### src/rtl/mc_ctrl_if.sv
// ============================================================================
// Module   : mc_ctrl_if
// Brief    : Control/status bundle between the multicycle MIPS sequencer and
//            its shared ALU/memory datapath.
// Revision : 1.0 - initial release
// ============================================================================
`default_nettype none

interface mc_ctrl_if #(
    parameter int CNT_W = 32
);
    logic             run;
    logic [5:0]       opcode;
    logic             zero;
    logic             mem_ready;

    logic             PCWrite;
    logic             PCWriteCond;
    logic             IorD;
    logic             MemRead;
    logic             MemWrite;
    logic             IRWrite;
    logic             MemtoReg;
    logic             RegDst;
    logic             RegWrite;
    logic             ALUSrcA;
    logic [1:0]       ALUSrcB;
    logic [1:0]       ALUOp;
    logic [1:0]       PCSource;

    logic             busy;
    logic             err;
    logic [1:0]       err_code;
    logic [CNT_W-1:0] instr_retired;

    // Sequencer side
    modport master (
        input  run, opcode, zero, mem_ready,
        output PCWrite, PCWriteCond, IorD, MemRead, MemWrite, IRWrite,
               MemtoReg, RegDst, RegWrite, ALUSrcA, ALUSrcB, ALUOp, PCSource,
               busy, err, err_code, instr_retired
    );

    // Datapath / host side
    modport slave (
        output run, opcode, zero, mem_ready,
        input  PCWrite, PCWriteCond, IorD, MemRead, MemWrite, IRWrite,
               MemtoReg, RegDst, RegWrite, ALUSrcA, ALUSrcB, ALUOp, PCSource,
               busy, err, err_code, instr_retired
    );
endinterface

`default_nettype wire

### src/rtl/mc_ctrl_fsm.sv
// ============================================================================
// Module   : mc_ctrl_fsm
// Brief    : Multicycle MIPS control sequencer with memory-wait timeout trap,
//            illegal-opcode trap and retired-instruction counter.
// Revision : 1.0 - initial release
// ============================================================================
`default_nettype none

module mc_ctrl_fsm #(
    parameter int MEM_TIMEOUT = 16,
    parameter int CNT_W       = 32
) (
    input  wire logic  clk,
    input  wire logic  rst_n,
    mc_ctrl_if.master  bus
);

    localparam int              c_WAIT_W    = (MEM_TIMEOUT > 2) ? $clog2(MEM_TIMEOUT) : 1;
    localparam logic [c_WAIT_W-1:0] c_WAIT_LAST = c_WAIT_W'(MEM_TIMEOUT - 1);

    localparam logic [5:0] c_OP_RTYPE = 6'b000000;
    localparam logic [5:0] c_OP_LW    = 6'b100011;
    localparam logic [5:0] c_OP_SW    = 6'b101011;
    localparam logic [5:0] c_OP_BEQ   = 6'b000100;
    localparam logic [5:0] c_OP_J     = 6'b000010;
    localparam logic [5:0] c_OP_ADDI  = 6'b001000;

    localparam logic [1:0] c_ERR_ILLEGAL = 2'b01;
    localparam logic [1:0] c_ERR_TIMEOUT = 2'b10;

    typedef enum logic [3:0] {
        S_IDLE   = 4'd0,
        S_FETCH  = 4'd1,
        S_DECODE = 4'd2,
        S_MEMADR = 4'd3,
        S_MEMRD  = 4'd4,
        S_MEMWB  = 4'd5,
        S_MEMWR  = 4'd6,
        S_EXEC   = 4'd7,
        S_RWB    = 4'd8,
        S_BRANCH = 4'd9,
        S_JUMP   = 4'd10,
        S_ADDIEX = 4'd11,
        S_ADDIWB = 4'd12,
        S_ERR    = 4'd13
    } state_t;

    state_t              r_state;
    state_t              w_next;
    logic [c_WAIT_W-1:0] r_wait_cnt;
    logic [CNT_W-1:0]    r_retired;
    logic                r_err;
    logic [1:0]          r_err_code;

    logic       w_retire;
    logic       w_wait_inc;
    logic       w_trap_illegal;
    logic       w_trap_timeout;
    logic       w_timeout;

    logic       w_pc_write;
    logic       w_pc_write_cond;
    logic       w_iord;
    logic       w_mem_read;
    logic       w_mem_write;
    logic       w_ir_write;
    logic       w_mem_to_reg;
    logic       w_reg_dst;
    logic       w_reg_write;
    logic       w_alu_src_a;
    logic [1:0] w_alu_src_b;
    logic [1:0] w_alu_op;
    logic [1:0] w_pc_source;

    // Final waiting cycle with no completion; a same-cycle mem_ready still wins.
    assign w_timeout = !bus.mem_ready && (r_wait_cnt == c_WAIT_LAST);

    always_comb begin
        w_next          = r_state;
        w_retire        = 1'b0;
        w_wait_inc      = 1'b0;
        w_trap_illegal  = 1'b0;
        w_trap_timeout  = 1'b0;
        w_pc_write      = 1'b0;
        w_pc_write_cond = 1'b0;
        w_iord          = 1'b0;
        w_mem_read      = 1'b0;
        w_mem_write     = 1'b0;
        w_ir_write      = 1'b0;
        w_mem_to_reg    = 1'b0;
        w_reg_dst       = 1'b0;
        w_reg_write     = 1'b0;
        w_alu_src_a     = 1'b0;
        w_alu_src_b     = 2'b00;
        w_alu_op        = 2'b00;
        w_pc_source     = 2'b00;

        case (r_state)
            S_IDLE: begin
                if (bus.run) w_next = S_FETCH;
            end
            S_FETCH: begin
                w_mem_read  = 1'b1;
                w_alu_src_b = 2'b01;
                if (bus.mem_ready) begin
                    w_ir_write = 1'b1;
                    w_pc_write = 1'b1;
                    w_next     = S_DECODE;
                end else if (w_timeout) begin
                    w_trap_timeout = 1'b1;
                    w_next         = S_ERR;
                end else begin
                    w_wait_inc = 1'b1;
                end
            end
            S_DECODE: begin
                w_alu_src_b = 2'b11;
                case (bus.opcode)
                    c_OP_LW, c_OP_SW: w_next = S_MEMADR;
                    c_OP_RTYPE:       w_next = S_EXEC;
                    c_OP_BEQ:         w_next = S_BRANCH;
                    c_OP_J:           w_next = S_JUMP;
                    c_OP_ADDI:        w_next = S_ADDIEX;
                    default: begin
                        w_trap_illegal = 1'b1;
                        w_next         = S_ERR;
                    end
                endcase
            end
            S_MEMADR: begin
                w_alu_src_a = 1'b1;
                w_alu_src_b = 2'b10;
                w_next      = (bus.opcode == c_OP_LW) ? S_MEMRD : S_MEMWR;
            end
            S_MEMRD: begin
                w_mem_read = 1'b1;
                w_iord     = 1'b1;
                if (bus.mem_ready) begin
                    w_next = S_MEMWB;
                end else if (w_timeout) begin
                    w_trap_timeout = 1'b1;
                    w_next         = S_ERR;
                end else begin
                    w_wait_inc = 1'b1;
                end
            end
            S_MEMWB: begin
                w_reg_write  = 1'b1;
                w_mem_to_reg = 1'b1;
                w_retire     = 1'b1;
            end
            S_MEMWR: begin
                w_mem_write = 1'b1;
                w_iord      = 1'b1;
                if (bus.mem_ready) begin
                    w_retire = 1'b1;
                end else if (w_timeout) begin
                    w_trap_timeout = 1'b1;
                    w_next         = S_ERR;
                end else begin
                    w_wait_inc = 1'b1;
                end
            end
            S_EXEC: begin
                w_alu_src_a = 1'b1;
                w_alu_op    = 2'b10;
                w_next      = S_RWB;
            end
            S_RWB: begin
                w_reg_write = 1'b1;
                w_reg_dst   = 1'b1;
                w_retire    = 1'b1;
            end
            S_BRANCH: begin
                w_alu_src_a     = 1'b1;
                w_alu_op        = 2'b01;
                w_pc_write_cond = 1'b1;
                w_pc_source     = 2'b01;
                w_retire        = 1'b1;
            end
            S_JUMP: begin
                w_pc_write  = 1'b1;
                w_pc_source = 2'b10;
                w_retire    = 1'b1;
            end
            S_ADDIEX: begin
                w_alu_src_a = 1'b1;
                w_alu_src_b = 2'b10;
                w_next      = S_ADDIWB;
            end
            S_ADDIWB: begin
                w_reg_write = 1'b1;
                w_retire    = 1'b1;
            end
            S_ERR: begin
                w_next = S_ERR;
            end
            default: begin
                w_next = S_IDLE;
            end
        endcase

        // run is only looked at on the instruction boundary
        if (w_retire) w_next = bus.run ? S_FETCH : S_IDLE;
    end

    always_ff @(posedge clk or negedge rst_n) begin
        if (!rst_n) begin
            r_state    <= S_IDLE;
            r_wait_cnt <= '0;
            r_retired  <= '0;
            r_err      <= 1'b0;
            r_err_code <= 2'b00;
        end else begin
            r_state    <= w_next;
            r_wait_cnt <= w_wait_inc ? r_wait_cnt + 1'b1 : '0;
            if (w_retire) r_retired <= r_retired + 1'b1;
            if (w_trap_illegal) begin
                r_err      <= 1'b1;
                r_err_code <= c_ERR_ILLEGAL;
            end else if (w_trap_timeout) begin
                r_err      <= 1'b1;
                r_err_code <= c_ERR_TIMEOUT;
            end
        end
    end

    assign bus.PCWrite       = w_pc_write;
    assign bus.PCWriteCond   = w_pc_write_cond;
    assign bus.IorD          = w_iord;
    assign bus.MemRead       = w_mem_read;
    assign bus.MemWrite      = w_mem_write;
    assign bus.IRWrite       = w_ir_write;
    assign bus.MemtoReg      = w_mem_to_reg;
    assign bus.RegDst        = w_reg_dst;
    assign bus.RegWrite      = w_reg_write;
    assign bus.ALUSrcA       = w_alu_src_a;
    assign bus.ALUSrcB       = w_alu_src_b;
    assign bus.ALUOp         = w_alu_op;
    assign bus.PCSource      = w_pc_source;
    assign bus.busy          = (r_state != S_IDLE) && (r_state != S_ERR);
    assign bus.err           = r_err;
    assign bus.err_code      = r_err_code;
    assign bus.instr_retired = r_retired;

endmodule

`default_nettype wire
### src/flat_wrapper.sv
// flat-port wrapper written by rule: the top's interface ports become plain ports
module mc_ctrl_fsm_flat 
#(
    parameter int MEM_TIMEOUT = 16,
    parameter int CNT_W       = 32
)
  (clk, rst_n, bus_run, bus_opcode, bus_zero, bus_mem_ready, bus_PCWrite, bus_PCWriteCond, bus_IorD, bus_MemRead, bus_MemWrite, bus_IRWrite, bus_MemtoReg, bus_RegDst, bus_RegWrite, bus_ALUSrcA, bus_ALUSrcB, bus_ALUOp, bus_PCSource, bus_busy, bus_err, bus_err_code, bus_instr_retired);
  mc_ctrl_if #(.CNT_W(CNT_W)) bus_i ();
  input  wire logic clk;
  input  wire logic rst_n;
  input wire logic [$bits(bus_i.run)-1:0] bus_run;
  input wire logic [$bits(bus_i.opcode)-1:0] bus_opcode;
  input wire logic [$bits(bus_i.zero)-1:0] bus_zero;
  input wire logic [$bits(bus_i.mem_ready)-1:0] bus_mem_ready;
  output wire logic [$bits(bus_i.PCWrite)-1:0] bus_PCWrite;
  output wire logic [$bits(bus_i.PCWriteCond)-1:0] bus_PCWriteCond;
  output wire logic [$bits(bus_i.IorD)-1:0] bus_IorD;
  output wire logic [$bits(bus_i.MemRead)-1:0] bus_MemRead;
  output wire logic [$bits(bus_i.MemWrite)-1:0] bus_MemWrite;
  output wire logic [$bits(bus_i.IRWrite)-1:0] bus_IRWrite;
  output wire logic [$bits(bus_i.MemtoReg)-1:0] bus_MemtoReg;
  output wire logic [$bits(bus_i.RegDst)-1:0] bus_RegDst;
  output wire logic [$bits(bus_i.RegWrite)-1:0] bus_RegWrite;
  output wire logic [$bits(bus_i.ALUSrcA)-1:0] bus_ALUSrcA;
  output wire logic [$bits(bus_i.ALUSrcB)-1:0] bus_ALUSrcB;
  output wire logic [$bits(bus_i.ALUOp)-1:0] bus_ALUOp;
  output wire logic [$bits(bus_i.PCSource)-1:0] bus_PCSource;
  output wire logic [$bits(bus_i.busy)-1:0] bus_busy;
  output wire logic [$bits(bus_i.err)-1:0] bus_err;
  output wire logic [$bits(bus_i.err_code)-1:0] bus_err_code;
  output wire logic [$bits(bus_i.instr_retired)-1:0] bus_instr_retired;
  assign bus_i.run = bus_run;
  assign bus_i.opcode = bus_opcode;
  assign bus_i.zero = bus_zero;
  assign bus_i.mem_ready = bus_mem_ready;
  assign bus_PCWrite = bus_i.PCWrite;
  assign bus_PCWriteCond = bus_i.PCWriteCond;
  assign bus_IorD = bus_i.IorD;
  assign bus_MemRead = bus_i.MemRead;
  assign bus_MemWrite = bus_i.MemWrite;
  assign bus_IRWrite = bus_i.IRWrite;
  assign bus_MemtoReg = bus_i.MemtoReg;
  assign bus_RegDst = bus_i.RegDst;
  assign bus_RegWrite = bus_i.RegWrite;
  assign bus_ALUSrcA = bus_i.ALUSrcA;
  assign bus_ALUSrcB = bus_i.ALUSrcB;
  assign bus_ALUOp = bus_i.ALUOp;
  assign bus_PCSource = bus_i.PCSource;
  assign bus_busy = bus_i.busy;
  assign bus_err = bus_i.err;
  assign bus_err_code = bus_i.err_code;
  assign bus_instr_retired = bus_i.instr_retired;
  mc_ctrl_fsm #(.MEM_TIMEOUT(MEM_TIMEOUT), .CNT_W(CNT_W)) u_core (.clk(clk), .rst_n(rst_n), .bus(bus_i));
endmodule
### config.mk
export PLATFORM = ihp-sg13g2
export DESIGN_NAME = mc_ctrl_fsm_flat
export DESIGN_NICKNAME = d
export VERILOG_FILES = /design/src/rtl/mc_ctrl_if.sv /design/src/rtl/mc_ctrl_fsm.sv /design/src/flat_wrapper.sv
export SDC_FILE = /design/constraint.sdc
export NUM_CORES = 1
export LEC_CHECK = 0
export BUFFER_PORTS_ARGS = -buffer_cell sg13g2_buf_4
export CAP_MARGIN = 25
export CORE_ASPECT_RATIO = 0.6
export CORE_MARGIN = 24
export CORE_UTILIZATION = 55
export DETAILED_ROUTE_END_ITERATION = 7
export PLACE_DENSITY_LB_ADDON = 0.2
export SYNTH_ARGS = -nofsm -noshare
export SYNTH_HDL_FRONTEND = slang
export SYNTH_SLANG_ARGS = --single-unit
### constraint.sdc
create_clock -name clk -period 2 [get_ports clk]
set_input_delay 0 -clock clk [delete_from_list [all_inputs] [get_ports clk]]
set_output_delay 0 -clock clk [all_outputs]
set_load 0.01 [all_outputs]
### ihp-sg13g2_excerpts/config.mk
# From ihp-sg13g2/config.mk (excerpt)
# A value set with ?= is a default, which the design's own settings replace.
export DONT_USE_CELLS += \
sg13g2_lgcp_1 \
sg13g2_sighold \
sg13g2_slgcp_1 \
sg13g2_dfrbp_2
export IO_PLACER_V ?= Metal2
export IO_PLACER_H ?= Metal3
export CORE_MARGIN ?= 17.5
export PLACE_DENSITY ?= 0.65
export MIN_ROUTING_LAYER    ?= Metal2
export MAX_ROUTING_LAYER    ?= Metal5
### ihp-sg13g2_excerpts/tech.lef
# From ihp-sg13g2/lef/sg13g2_tech.lef (excerpt)
LAYER Metal2
  TYPE ROUTING ;
  DIRECTION VERTICAL ;
  PITCH 0.48 ;
  WIDTH 0.20 ;
END Metal2
LAYER Metal3
  TYPE ROUTING ;
  DIRECTION HORIZONTAL ;
  PITCH 0.42 ;
  WIDTH 0.20 ;
END Metal3
LAYER Metal4
  TYPE ROUTING ;
  DIRECTION VERTICAL ;
  PITCH 0.48 ;
  WIDTH 0.20 ;
END Metal4
LAYER Metal5
  TYPE ROUTING ;
  DIRECTION HORIZONTAL ;
  PITCH 0.42 ;
  WIDTH 0.20 ;
END Metal5
# From ihp-sg13g2/lef/sg13g2_stdcell.lef (excerpt)
SITE CoreSite
  CLASS CORE ;
  SIZE 0.48 BY 3.78 ;
END CoreSite
### ihp-sg13g2_excerpts/setRC.tcl
# From ihp-sg13g2/setRC.tcl (excerpt)
# Resistance in kohm and capacitance in pF, per um of wire. Final timing uses extracted values instead.
set_layer_rc -layer Metal2 -resistance 2.53519E-03 -capacitance 1.69121E-04
set_layer_rc -layer Metal3 -resistance 1.54329E-03 -capacitance 1.82832E-04
set_layer_rc -layer Metal4 -resistance 6.31424E-04 -capacitance 1.66454E-04
set_layer_rc -layer Metal5 -resistance 6.84051E-04 -capacitance 8.57431E-05
set_wire_rc -signal -resistance 2.07259E-03 -capacitance 1.73072E-04
set_wire_rc -clock -resistance 2.48603E-03 -capacitance 1.44812E-04
### ihp-sg13g2_excerpts/cells.lib
/* Parts of the Liberty data used for synthesis and timing (excerpt, values as in the source). It
   holds, for a selection of cell families, the type with the most total area after synthesis. It
   also covers part of the worst setup path after synthesis. Delay tables are given for some arcs of
   that path. The other tables are samples, cut to their first index points. Other cells, attributes
   and tables are omitted. */
/* ihp-sg13g2/lib/sg13g2_stdcell_typ_1p20V_25C.lib */
library (sg13g2_stdcell_typ_1p20V_25C) {
  delay_model : table_lookup;
  capacitive_load_unit (1,pf);
  leakage_power_unit : "1pW";
  time_unit : "1ns";
  voltage_unit : "1V";
  nom_temperature : 25;
  nom_voltage : 1.2;
  operating_conditions (sg13g2_stdcell_typ_1p20V_25C) {
    process : 1;
    temperature : 25;
    voltage : 1.2;
  }
  lu_table_template (TIMING_DELAY_7x7ds1) {
    variable_1 : input_net_transition;
    variable_2 : total_output_net_capacitance;
  }
  power_lut_template (passive_POWER_7x1ds1) {
    variable_1 : input_transition_time;
  }
  cell (sg13g2_dfrbpq_1) {
    area : 48.9888;
    cell_leakage_power : 510.516;
    pin (Q) {
      direction : "output";
      function : "IQ";
      timing () {
        related_pin : "CLK";
        timing_sense : non_unate;
        timing_type : rising_edge;
        cell_rise (TIMING_DELAY_7x7ds1) {
          index_1 ("0.0186, 0.0966, 0.174, 0.3294, 0.6408, 1.263, 2.5074");
          index_2 ("0.001, 0.0234, 0.039, 0.0648, 0.108, 0.18, 0.3");
          values ( \
            "0.156312, 0.221556, 0.264872, 0.336742, 0.456284, 0.655461, 0.98727", \
            "0.193883, 0.259702, 0.303134, 0.374646, 0.494267, 0.693571, 1.02603", \
            "0.219552, 0.28525, 0.328671, 0.400172, 0.519756, 0.718981, 1.05283", \
            "0.258003, 0.323679, 0.367198, 0.438686, 0.558207, 0.75734, 1.0894", \
            "0.313349, 0.378983, 0.422406, 0.494019, 0.613563, 0.812697, 1.14462", \
            "0.389671, 0.455303, 0.498808, 0.570266, 0.689911, 0.889149, 1.22102", \
            "0.492522, 0.55849, 0.601935, 0.673454, 0.793027, 0.992345, 1.32417" \
          );
        }
      }
    }
    pin (CLK) {
      direction : "input";
      capacitance : 0.00276968;
      rise_capacitance : 0.00296935;
      fall_capacitance : 0.00253673;
      internal_power () {
        rise_power (passive_POWER_7x1ds1) {
          index_1 ("0.0186, 0.0966, 0.174");
          values ( \
            "0.0110468, 0.0106605, 0.0106869" \
          );
        }
      }
    }
    pin (D) {
      direction : "input";
      capacitance : 0.00141962;
      rise_capacitance : 0.00140953;
      fall_capacitance : 0.00142972;
    }
    pin (RESET_B) {
      direction : "input";
      capacitance : 0.00508666;
      rise_capacitance : 0.00509659;
      fall_capacitance : 0.00507838;
    }
    ff (IQ,IQN) {
      clear : "RESET_B'";
      clocked_on : "CLK";
      next_state : "D";
    }
  }
  cell (sg13g2_nor2_1) {
    area : 7.2576;
    cell_leakage_power : 82.9235;
    pin (Y) {
      direction : "output";
      function : "!(A+B)";
    }
    pin (A) {
      direction : "input";
      capacitance : 0.00304068;
      rise_capacitance : 0.00301218;
      fall_capacitance : 0.00306918;
    }
    pin (B) {
      direction : "input";
      capacitance : 0.00291906;
      rise_capacitance : 0.00299277;
      fall_capacitance : 0.00284534;
    }
  }
  cell (sg13g2_or3_1) {
    area : 12.7008;
    pin (X) {
      direction : "output";
      function : "(A+B+C)";
      timing () {
        related_pin : "C";
        timing_sense : positive_unate;
        timing_type : combinational;
        cell_fall (TIMING_DELAY_7x7ds1) {
          index_1 ("0.0186, 0.0966, 0.174, 0.3294, 0.6408, 1.263, 2.5074");
          index_2 ("0.001, 0.0234, 0.039, 0.0648, 0.108, 0.18, 0.3");
          values ( \
            "0.11264, 0.18736, 0.225768, 0.284654, 0.381402, 0.541525, 0.807811", \
            "0.141305, 0.216676, 0.254781, 0.314059, 0.410709, 0.570823, 0.837259", \
            "0.164365, 0.241043, 0.27962, 0.339115, 0.436031, 0.596188, 0.862563", \
            "0.199386, 0.278259, 0.316905, 0.37684, 0.474305, 0.634851, 0.901166", \
            "0.247848, 0.333104, 0.372336, 0.432446, 0.529649, 0.690653, 0.957826", \
            "0.310212, 0.407046, 0.448191, 0.509213, 0.606431, 0.766258, 1.0334", \
            "0.393843, 0.510343, 0.555991, 0.619816, 0.718433, 0.879112, 1.14576" \
          );
        }
      }
    }
    pin (A) {
      direction : "input";
      capacitance : 0.00259423;
      rise_capacitance : 0.00260481;
      fall_capacitance : 0.00258366;
    }
    pin (B) {
      direction : "input";
      capacitance : 0.00252763;
      rise_capacitance : 0.00256438;
      fall_capacitance : 0.00249088;
    }
    pin (C) {
      direction : "input";
      capacitance : 0.00240308;
      rise_capacitance : 0.00249939;
      fall_capacitance : 0.00230678;
    }
  }
  cell (sg13g2_xor2_1) {
    area : 14.5152;
    cell_leakage_power : 184.817;
    pin (X) {
      direction : "output";
      function : "(A^B)";
    }
    pin (A) {
      direction : "input";
      capacitance : 0.00574527;
      rise_capacitance : 0.00581365;
      fall_capacitance : 0.00567688;
    }
    pin (B) {
      direction : "input";
      capacitance : 0.00513561;
      rise_capacitance : 0.00521677;
      fall_capacitance : 0.00505445;
    }
  }
}
# The excerpt's cells in the synthesized netlist
[synth_cells_by_type] cell_type="dfrbpq_1" count=43 area_um2=2106.5
[synth_cells_by_type] cell_type="xor2_1" count=22 area_um2=319.3
[synth_cells_by_type] cell_type="nor2_1" count=34 area_um2=246.8
[synth_cells_by_type] cell_type="or3_1" count=2 area_um2=25.4
[synth_cells_by_type] cell_type="types not in the excerpt (26)" count=179 area_um2=1767.0
[synth_cells_by_type] cell_type="all cells" count=280 area_um2=4465.0

# Worst setup path after synthesis, arc by arc
# Ideal clock, no wire load.
[synth_launch] kind="register to register" launch_clock_arrival_ns=0.0000
[synth_arcs] cell_type="dfrbpq_1" arc="CLK to Q" edges="rise to rise" input_slew_ns=0.0000 fanout=5 load_cap_pF=0.0252 arc_delay_ns=0.2173 out_arrival_ns=0.2173
[synth_arcs] cell_type="nand4_1" arc="B to Y" edges="rise to fall" input_slew_ns=0.1101 fanout=4 load_cap_pF=0.0108 arc_delay_ns=0.1816 out_arrival_ns=0.3989
[synth_arcs] cell_type="or4_1" arc="B to X" edges="fall to fall" input_slew_ns=0.1595 fanout=1 load_cap_pF=0.0036 arc_delay_ns=0.2339 out_arrival_ns=0.6328
[synth_arcs] cell_type="buf_4" arc="A to X" edges="fall to fall" input_slew_ns=0.0446 fanout=6 load_cap_pF=0.0172 arc_delay_ns=0.0862 out_arrival_ns=0.7190
[synth_arcs] cell_type="or3_1" arc="C to X" edges="fall to fall" input_slew_ns=0.0290 fanout=2 load_cap_pF=0.0087 arc_delay_ns=0.1421 out_arrival_ns=0.8611
[synth_arcs] cell_type="nor4_2" arc="C to Y" edges="fall to rise" input_slew_ns=0.0522 fanout=1 load_cap_pF=0.0052 arc_delay_ns=0.1271 out_arrival_ns=0.9882
[synth_arcs] cell_type="xor2_1" arc="B to X" edges="rise to rise" input_slew_ns=0.1086 fanout=1 load_cap_pF=0.0014 arc_delay_ns=0.1119 out_arrival_ns=1.1000
[synth_capture] t_arrival_ns=1.1000 required_time_ns=1.8763 path_slack_ns=0.7762

==> results <==
- Tap insertion was completed with 0 tapcells.
- Overall power consumption after layout is estimated at 2.54 mW.
- The largest stage delay on the critical path is 250 ps.
- The number of vias after detailed routing is 2,213.
- Together, buffers and inverters on the worst path number 1.
- The kind of end point of the critical path is a flop.
- TritonCTS built the clock tree.
- For this run, the number of Yosys warnings is 1.
- The leading cell type in the layout, fill and taps excluded is sg13g2_buf_4.
- Across the VDD grid, the largest voltage drop is between 0.004 and 0.005 V.
- The critical path required time is 2100 ps.
- The final setup skew is 4.69 ps.
- The number of max-slew violations in the final report came to 0.
- The clock tree root buffer cell is sg13g2_buf_4.
- At the pin with the least slew margin, the transition time is 416 ps.
- In this run, distinct cell masters in the synthesized netlist total 30.
- The setup check on the worst reg-to-reg path leaves a slack of 460 ps.
- In the final timing run, aggregate negative setup slack is 0 ps.
- The first detailed-routing pass took 4 iterations.
- The number of max-fanout violations in the final report is 0.
- The number of standard cells after synthesis is 280.
- The detailed placement HPWL is between 7000 and 8000 microns.
- During placement, the flow inserted port buffers numbering between 60 and 70.
- Once detail routing completed, the nets flagged for antenna violations numbered 0.
- Max-cap violations in this run came to 0.
- In this run the power density over the cells is 461 nW/um^2.
- The minimum hold slack is 39.3 ps.
- The worst slew margin relative to its limit is 0.834.
- The number of H-tree levels is 3.
- The first global-routing pass estimated 15,200 microns of wire.
- The total of endpoints with negative setup slack in the final report is 0.
- The synthesis-to-layout area growth is 23.3%.
- The critical path crosses 6 cells after its start point.
- The hold-critical path depth is 4.
- The shortest period the worst path allows is around 1500 ps.
- Fill cells in the final layout number 327.
- The most critical setup path has its endpoint at u_core.bus.instr_retired[19].
- Entering global routing, the biggest net connects 9 pins.
- The logic depth of the worst register-to-register path is 6.
- Of the synthesized area, sequential elements account for 0.472.
- At the later pin of the worst-skew pair, clock insertion delay measures 230 ps.
- For the worst setup path, the data arrival time is 1640 ps.
- The combined area of all synthesized cells is 4470 sq um.
- From bottom edge to top edge, the die measures 118 microns.
- Global routing finished with a remaining overflow of 0.
- After clock tree synthesis, the clock-pin slew on the worst setup and hold paths is 50 ps.
- The maximum fanout count along the critical path is 7.
- At the end of routability-driven placement, the weighted congestion stood at 0.499.
- The count of unresolved DRC violations after routing is 0.
- The post-synthesis area per instance is 15.9 sq um.
- For this design the static power due to leakage is 160 nW.
- The hold violation count in the final report is 0.
- Dividing the detail-routed via count by the number of cells gives 6.15.
- On the critical path, the stage with the largest delay is an instance of sg13g2_o21ai_1.
- Counting every net in the synthesized netlist gives 291.
- The top cell types in the final layout, fill and taps aside, are sg13g2_buf_4 (70), sg13g2_dfrbpq_1 (43), sg13g2_nor2_1 (34).
- Once placement finished, the instance area stood at 5320 sq um.
- The number of diodes added for antenna fixing is 0.
- The final wirelength is 9620 microns.
- The portion of the clock cycle consumed by the worst path in the final layout is 0.769.
- The number of gates resized after CTS was 0.
- The number of top-level design ports is 63.
- The clock passes through at most 2 buffers.
- The overall global routing resource usage is 0.0683.
- The starting utilization of the core area is 0.598.
- The number of setup buffers added after CTS is 0.
- Static timing analysis puts the maximum clock frequency at 651 MHz.
- The startpoint identified for the worst register-to-register timing path is u_core.r_state[0].
- The core region area is around 7500 sq um.
- The setup path with the least slack is of type reg -> reg.
- The via count of the first global-routing pass is 2,279.
- The number of hold-repair buffers added at the cts stage is 2.
- The sink count of the clock tree is 43.
- Walking the worst path, the cells encountered are nand3b_1, a21oi_1, o21ai_1, buf_1, nor4_1, xor2_1.
- The destination of the worst register-to-register timing path is u_core.bus.instr_retired[19].
- In this run the worst setup path begins at u_core.r_state[0].
- The fraction of layout instances using a drive strength above 1 is 0.203.
- Buffers inserted during clock tree synthesis total 9.
- The flow ran to the end, and the final reports show no timing, DRC or antenna violations.
- After detailed routing, the average wire length per cell comes to 26.7 microns.
- Setup repair after global routing left no endpoint under its margin.
- The most used flip-flop cell after synthesis is sg13g2_dfrbpq_1.
- The number of standard-cell rows in the floorplan is 17.
- Synthesis inferred 43 register bits.
- The launching element type of the critical path is a flop.
- The die span in x is 164 microns.
- The number of antenna violations at the first check in global routing is 0.
- The final cell area excluding filler cells is 5510 sq um.
- The cell family contributing the most delay on the critical path is compound AO/OA/AOI/OAI gates.
- The final-stage net count is 368.
- For this block, the initial DRC count from the detailed router was 93.
- The min-delay analysis places its worst path in the category in -> reg.
- The die covers 19,400 sq um.
-- metrics by stage --
| stage | worst slack, ps | cells | utilization |
|---|---|---|---|
| 2_1_floorplan | 776 | 280 | - |
| 3_3_place_gp | 605 | 344 | 0.712 |
| 3_5_place_dp | 537 | 344 | 0.712 |
| 4_1_cts | 466 | 360 | 0.738 |
| 5_1_grt | 327 | 360 | 0.738 |
| 6_report | 463 | 360 | 0.738 |
-- layer usage --
layer	wire length, microns	up-vias	track usage
Metal1	-	1141	-
Metal2	4820	1031	0.158
Metal3	4620	41	0.119
Metal4	184	0	0
Metal5	0	-	0
-- state kept, by name, summed over array words and instances (netlist names) --
signal and count:
u_core.bus.instr_retired 32, u_core.r_state 4, u_core.r_wait_cnt 4, u_core.bus.err_code 2
u_core.bus.err 1
-- worst min path at each step --
stage	start	endpoint	slack [ps]
5_1_grt	bus_opcode[4]	u_core.bus.err_code[1]	50
6_report	bus_opcode[4]	u_core.bus.err_code[1]	40
2_1_floorplan	rst_n	u_core.bus.err	100
3_3_place_gp	rst_n	u_core.bus.instr_retired[22]	190
3_5_place_dp	rst_n	u_core.bus.instr_retired[22]	200
4_1_cts	bus_opcode[4]	u_core.bus.err_code[1]	30
-- report_power, final --
part | internal (mW) | switching (mW)
clock network | 0.173 | 0.191
logic | 0.377 | 0.424
registers | 1.28 | 0.0913
total | 1.83 | 0.705
-- tightest hold or removal path, delay by kind of cell --
kind | cells | cell delay, ps
buffers and inverters | 1 | 70
AOI/OAI and AO/OA | 2 | 120
and+or+nand+nor | 1 | 30
-- Yosys cell counts, drive strengths merged, types with 2 or more instances --
master,n,area [sq um]
dfrbpq,43,2110
nor2,34,247
xor2,22,319
inv,20,109
nor3,20,181
buf,17,180
a21oi,16,145
nand2,15,109
xnor2,15,218
nor4,14,174
o21ai,11,99.8
or2,10,92.5
nand3,9,81.6
nand2b,7,63.5
a22oi,5,54.2
a21o,4,50.8
nand4,4,43.5
nand3b,3,38.1
or4,3,43.5
and4,2,29.0
or3,2,25.4
-- area by class of cell --
class | instances | area (sq um) | area share
multi-input cells | 200 | 2070 | 0.376
inverters | 20 | 109 | 0.0198
clock inverters | 5 | 27.2 | 0.00494
clock buffers | 9 | 131 | 0.0237
flip-flops and latches | 43 | 2110 | 0.383
repair buffers | 83 | 1060 | 0.193
-- logic make-up after synthesis --
| kind of cell | after synthesis | synth area share |
|---|---|---|
| xor gates and xnor gates | 37 | 0.120 |
| DFF | 43 | 0.472 |
| AOI/OAI and AO/OA | 37 | 0.0816 |
| muxes | 1 | 0.00406 |
| buffers and inverters | 37 | 0.0646 |
| and+or+nand+nor | 125 | 0.258 |
No activity file was read; power rests on OpenSTA's default activity.
